===== config.mk =====
export PLATFORM = ihp-sg13g2
export DESIGN_NAME = seq1010_stream_ctrl
export DESIGN_NICKNAME = d
export VERILOG_FILES = /design/src/rtl/seq1010_stream_ctrl.sv
export SDC_FILE = /design/constraint.sdc
export NUM_CORES = 1
export LEC_CHECK = 0
export ABC_AREA = 1
export BUFFER_PORTS_ARGS = -buffer_cell sg13g2_buf_2
export CORE_MARGIN = 25
export CORE_UTILIZATION = 45
export CTS_BUF_LIST = sg13g2_buf_4 sg13g2_buf_8 sg13g2_buf_16
export DETAILED_ROUTE_END_ITERATION = 6
export PLACE_DENSITY = 0.75
export SYNTH_ARGS = -nofsm -noshare
export SYNTH_HDL_FRONTEND = slang
export SYNTH_SLANG_ARGS = --single-unit

===== constraint.sdc =====
create_clock -name clk -period 1.4 [get_ports clk]
set_input_delay 0.42 -clock clk [delete_from_list [all_inputs] [get_ports clk]]
set_output_delay 0.42 -clock clk [all_outputs]
set_load 0.005 [all_outputs]

===== src/rtl/seq1010_stream_ctrl.sv =====
// Word-to-bit stream controller feeding an overlapping "1010" Mealy detector,
// with a saturating match counter and a sticky threshold interrupt.
module seq1010_stream_ctrl #(
    parameter int WIDTH = 8,
    parameter int CNT_W = 8
) (
    input  logic             clk,
    input  logic             rst,
    input  logic [WIDTH-1:0] in_data,
    input  logic             in_valid,
    output logic             in_ready,
    input  logic [CNT_W-1:0] thresh,
    input  logic             clr,
    output logic             busy,
    output logic             match_pulse,
    output logic [CNT_W-1:0] match_count,
    output logic             irq
);

    localparam int BC_W = $clog2(WIDTH);

    localparam logic [0:0] ST_IDLE  = 1'b0;
    localparam logic [0:0] ST_SHIFT = 1'b1;

    localparam logic [1:0] D_S0   = 2'd0;
    localparam logic [1:0] D_S1   = 2'd1;
    localparam logic [1:0] D_S10  = 2'd2;
    localparam logic [1:0] D_S101 = 2'd3;

    localparam logic [BC_W-1:0]  BC_LAST = BC_W'(WIDTH - 1);
    localparam logic [CNT_W-1:0] CNT_MAX = '1;

    logic [0:0]       state_q,  state_d;
    logic [1:0]       det_q,    det_d;
    logic [WIDTH-1:0] shreg_q,  shreg_d;
    logic [BC_W-1:0]  bitcnt_q, bitcnt_d;
    logic             pulse_q,  pulse_d;
    logic [CNT_W-1:0] count_q,  count_d;
    logic             irq_q,    irq_d;

    logic shifting;
    logic last_bit;
    logic accept;
    logic scan_bit;
    logic match_comb;

    function automatic logic [1:0] det_next(input logic [1:0] s, input logic b);
        logic [1:0] n;
        n = D_S0;
        case (s)
            D_S0:    n = b ? D_S1   : D_S0;
            D_S1:    n = b ? D_S1   : D_S10;
            D_S10:   n = b ? D_S101 : D_S0;
            D_S101:  n = b ? D_S1   : D_S10;
            default: n = D_S0;
        endcase
        return n;
    endfunction

    assign shifting   = (state_q == ST_SHIFT);
    assign last_bit   = shifting && (bitcnt_q == '0);
    // Ready on the last shift cycle too, so words stream with no bubble.
    assign in_ready   = !clr && ((state_q == ST_IDLE) || last_bit);
    assign accept     = in_valid && in_ready;
    assign scan_bit   = shreg_q[WIDTH-1];
    assign match_comb = shifting && (det_q == D_S101) && !scan_bit;

    always_comb begin
        state_d  = state_q;
        shreg_d  = shreg_q;
        bitcnt_d = bitcnt_q;
        if (clr) begin
            state_d  = ST_IDLE;
            shreg_d  = '0;
            bitcnt_d = '0;
        end else if (accept) begin
            state_d  = ST_SHIFT;
            shreg_d  = in_data;
            bitcnt_d = BC_LAST;
        end else if (shifting) begin
            shreg_d  = {shreg_q[WIDTH-2:0], 1'b0};
            bitcnt_d = bitcnt_q - 1'b1;
            if (last_bit) begin
                state_d = ST_IDLE;
            end
        end
    end

    // Detector state is kept across words and idle gaps; only clr restarts it.
    always_comb begin
        det_d = det_q;
        if (clr) begin
            det_d = D_S0;
        end else if (shifting) begin
            det_d = det_next(det_q, scan_bit);
        end
    end

    always_comb begin
        pulse_d = 1'b0;
        count_d = count_q;
        irq_d   = irq_q;
        if (clr) begin
            count_d = '0;
            irq_d   = 1'b0;
        end else if (match_comb) begin
            pulse_d = 1'b1;
            // irq only fires on the increment that lands on thresh.
            if (count_q != CNT_MAX) begin
                count_d = count_q + 1'b1;
                if ((thresh != '0) && (count_d == thresh)) begin
                    irq_d = 1'b1;
                end
            end
        end
    end

    always_ff @(posedge clk or posedge rst) begin
        if (rst) begin
            state_q  <= ST_IDLE;
            det_q    <= D_S0;
            shreg_q  <= '0;
            bitcnt_q <= '0;
            pulse_q  <= 1'b0;
            count_q  <= '0;
            irq_q    <= 1'b0;
        end else begin
            state_q  <= state_d;
            det_q    <= det_d;
            shreg_q  <= shreg_d;
            bitcnt_q <= bitcnt_d;
            pulse_q  <= pulse_d;
            count_q  <= count_d;
            irq_q    <= irq_d;
        end
    end

    assign busy        = shifting;
    assign match_pulse = pulse_q;
    assign match_count = count_q;
    assign irq         = irq_q;

endmodule


==> results.yml <==
run_status:
  status: "finished clean"
drt:
  drt_iter0_markers: 68
  dr.pass1.iters: 4
  vias: 1233
  routed_wirelength_mm: 4.81
  drc: 0
  wl_metal2_mm: 2.52
  wl_metal4_um: 106
  dr_wl_metal3_mm: 2.18
  ant_nets: 0
  post_drt_wl_per_cell_um: 21.9
  via_per_inst: 5.60
timing:
  setup_tns_ns: 0
  period_needed_ns: 1.31
  slew_headroom_pct: 88.1
  hold_viol: 0
  max_freq_mhz: 764
  setup_viol: 0
  skew_ns: 0.00450
  drv_slew: 0
  drv_fanout: 0
  fin_crit_sh_pct: 93.5
  setup_slack_ns: 0.0905
  tightest_slew_ns: 0.297
floorplan:
  n_tap_cell: 0
  die_area_um2: 15100
  core_um2: 4900
  die_h_um: 123
  rows: 18
  top_level_ports: 32
  start_util_pct: 48.6
  die_w_um: 123
clocking:
  cts-root-buf: "buf_4"
  htreeDepth: 2
  cts.sinks: 24
  cts_inserted_buffers: 5
  cts_buffer_depth: 2
  clk_latency_ns: 0.19
  cts_tree: "done"
  clk_pin_slew_ns: 0.04
synth:
  synth_cells: 172
  postSynthAreaPerCell_um2: 13.9
  ys_seq_elements: 24
  ys_seq_area_share_pct: 49.4
  synth_top_area_share_pct: 49.4
  synth_area_um2: 2380
  synthFlopType: "dfrbpq_1"
  synth.area.top_cells: "dfrbpq_1, nand2_1, nand3_1"
  yosys_warnings: 1
  synth_common_cells: "nand2_1, inv_1, dfrbpq_1, nand3_1"
  yosys.area.top_type: "dfrbpq_1"
  syn_nets: 192
  yosysMostFrequentCell: "nand2_1"
  ys_types: 19
worst_setup_path:
  path_max_fanout: 4
  cp-end-kind: "primary output"
  crit_required_ns: 0.98
  path_buf_inv: 3
  crit_family: "flip-flops"
  crit_top_cell: "inv_1"
  arrival_ns: 0.89
  worst_setup_path_start_kind: "flip-flop"
  max_stage_delay_ns: 0.22
  crit_slowest_cell: "dfrbpq_1"
  path_class: "flip-flop to primary output"
  crit_chain: "nor2_2, inv_1, o21ai_1, nand2_1, inv_1, buf_2"
pwr:
  power_per_cell_area_nw_per_um2: 487
  vdd_drop_max_uv: 5630
  leakagePower_nw: 137
finish:
  diodes: 0
  nets: 242
  final_util_pct: 58.5
  syn_to_final_growth_pct: 20.3
  drive_gt1_share_pct: 21.8
place:
  placement.io_buffers: 31
  place_congestion: 0.502
  pre_cts_slack_ns: 0.109
  post-dp-hpwl_mm: 3.98
global_route:
  grt_usage_pct: 4.42
  antenna_found_initial: 0
  grt_pass1_wl_mm: 7.79
  grt_pass1_vias: 1323
  grt_max_degree: 9
  gr-total-overflow: 0
flow_run:
  cap_violations: 0
worst_hold_path:
  hp-class: "flip-flop to flip-flop"
per-layer routing:
metal	up-vias	part of all wire [%]	track usage [%]
Metal4	0	2.2	0
Metal2	543	52	10.7
Metal5	-	0	0
Metal1	668	-	-
Metal3	22	45	7.37
per-stage QoR:
stage / hold WS, ns / area, um2 / instances / total power, mW
3_5_place_dp: 0.296 / 2740 / 211 / 1.13
5_1_grt: 0.327 / 2860 / 220 / 1.45
4_1_cts: 0.308 / 2810 / 216 / 1.40
6_report: 0.302 / 2860 / 220 / 1.40
2_1_floorplan: 0.277 / 2380 / 172 / 1.08
3_3_place_gp: 0.290 / 2740 / 211 / 1.13
layout by cell type, fill, tap and decap left out, types with 2 or more instances in the layout:
cell type and count:
a21oi_1 9, buf_1 9, buf_2 34, buf_4 7
dfrbpq_1 23, inv_1 27, nand2_1 36, nand2_2 2
nand3_1 24, nand4_1 2, nor2_1 14, o21ai_1 15
xnor2_1 7
sequential cells by signal, summed over array words and instances (netlist names):
register / count
shreg_q: 8
bitcnt_q: 3
match_count: 8
match_pulse: 1
irq: 1
det_q: 2
busy: 1
final cells by class:
type,count,area (um2)
Fill cell,293,2030
Sequential cell,24,1180
Multi-Input combinational cell,117,1030
Timing Repair Buffer,46,426
Inverter,28,154
Clock buffer,5,72.6
worst reg2reg max path, stage delays in order (launching register included):
cell and delay, ns:
dfrbpq_2 0.21, nand3_1 0.14, nor3_2 0.14, buf_1 0.11, nand4_1 0.11, buf_4 0.11, nand2b_1 0.05, nand2_2 0.11
inv_2 0.05, nand2_1 0.05, o21ai_1 0.05
report_power, final:
group	switching, mW	internal [mW]
combinational	0.0699	0.0523
clock	0.139	0.132
sequential	0.0210	0.982
total	0.230	1.17
repair_timing:
item	CTS	global route
setup buffers	0	4
setup endpoints to repair	0	8
resized for setup	0	3
hold buffers	0	0
final timing paths:
| kind | end | cells past startpoint | start | slack [ns] |
|---|---|---|---|---|
| worst max register to register | match_count[3]$_DFFE_PP0P_ | 10 | match_count[1]$_DFFE_PP0P_ | 0.16 |
| worst min-delay path | irq$_DFFE_PP0P_ | 2 | irq$_DFFE_PP0P_ | 0.30 |
| worst max-delay path | in_ready | 6 | bitcnt_q[0]$_DFFE_PP0P_ | 0.09 |
| max in group asynchronous | det_q[1]$_DFFE_PP0P_ | 4 | rst | 0.56 |
| min in group asynchronous | match_count[6]$_DFFE_PP0P_ | 2 | rst | 0.62 |
| worst min register to register | irq$_DFFE_PP0P_ | 2 | irq$_DFFE_PP0P_ | 0.30 |
logic make-up (layout without fill, tap and decap cells):
family | count (synthesis) | after routing | share of synthesized area, %
and+or+nand+nor | 85 | 85 | 29.2
AOI/OAI and AO/OA | 24 | 24 | 9.14
DFF | 24 | 24 | 49.4
buffers and inverters | 31 | 79 | 7.39
xor gates and xnor gates | 8 | 8 | 4.87
(Power assumes the default switching activity.)
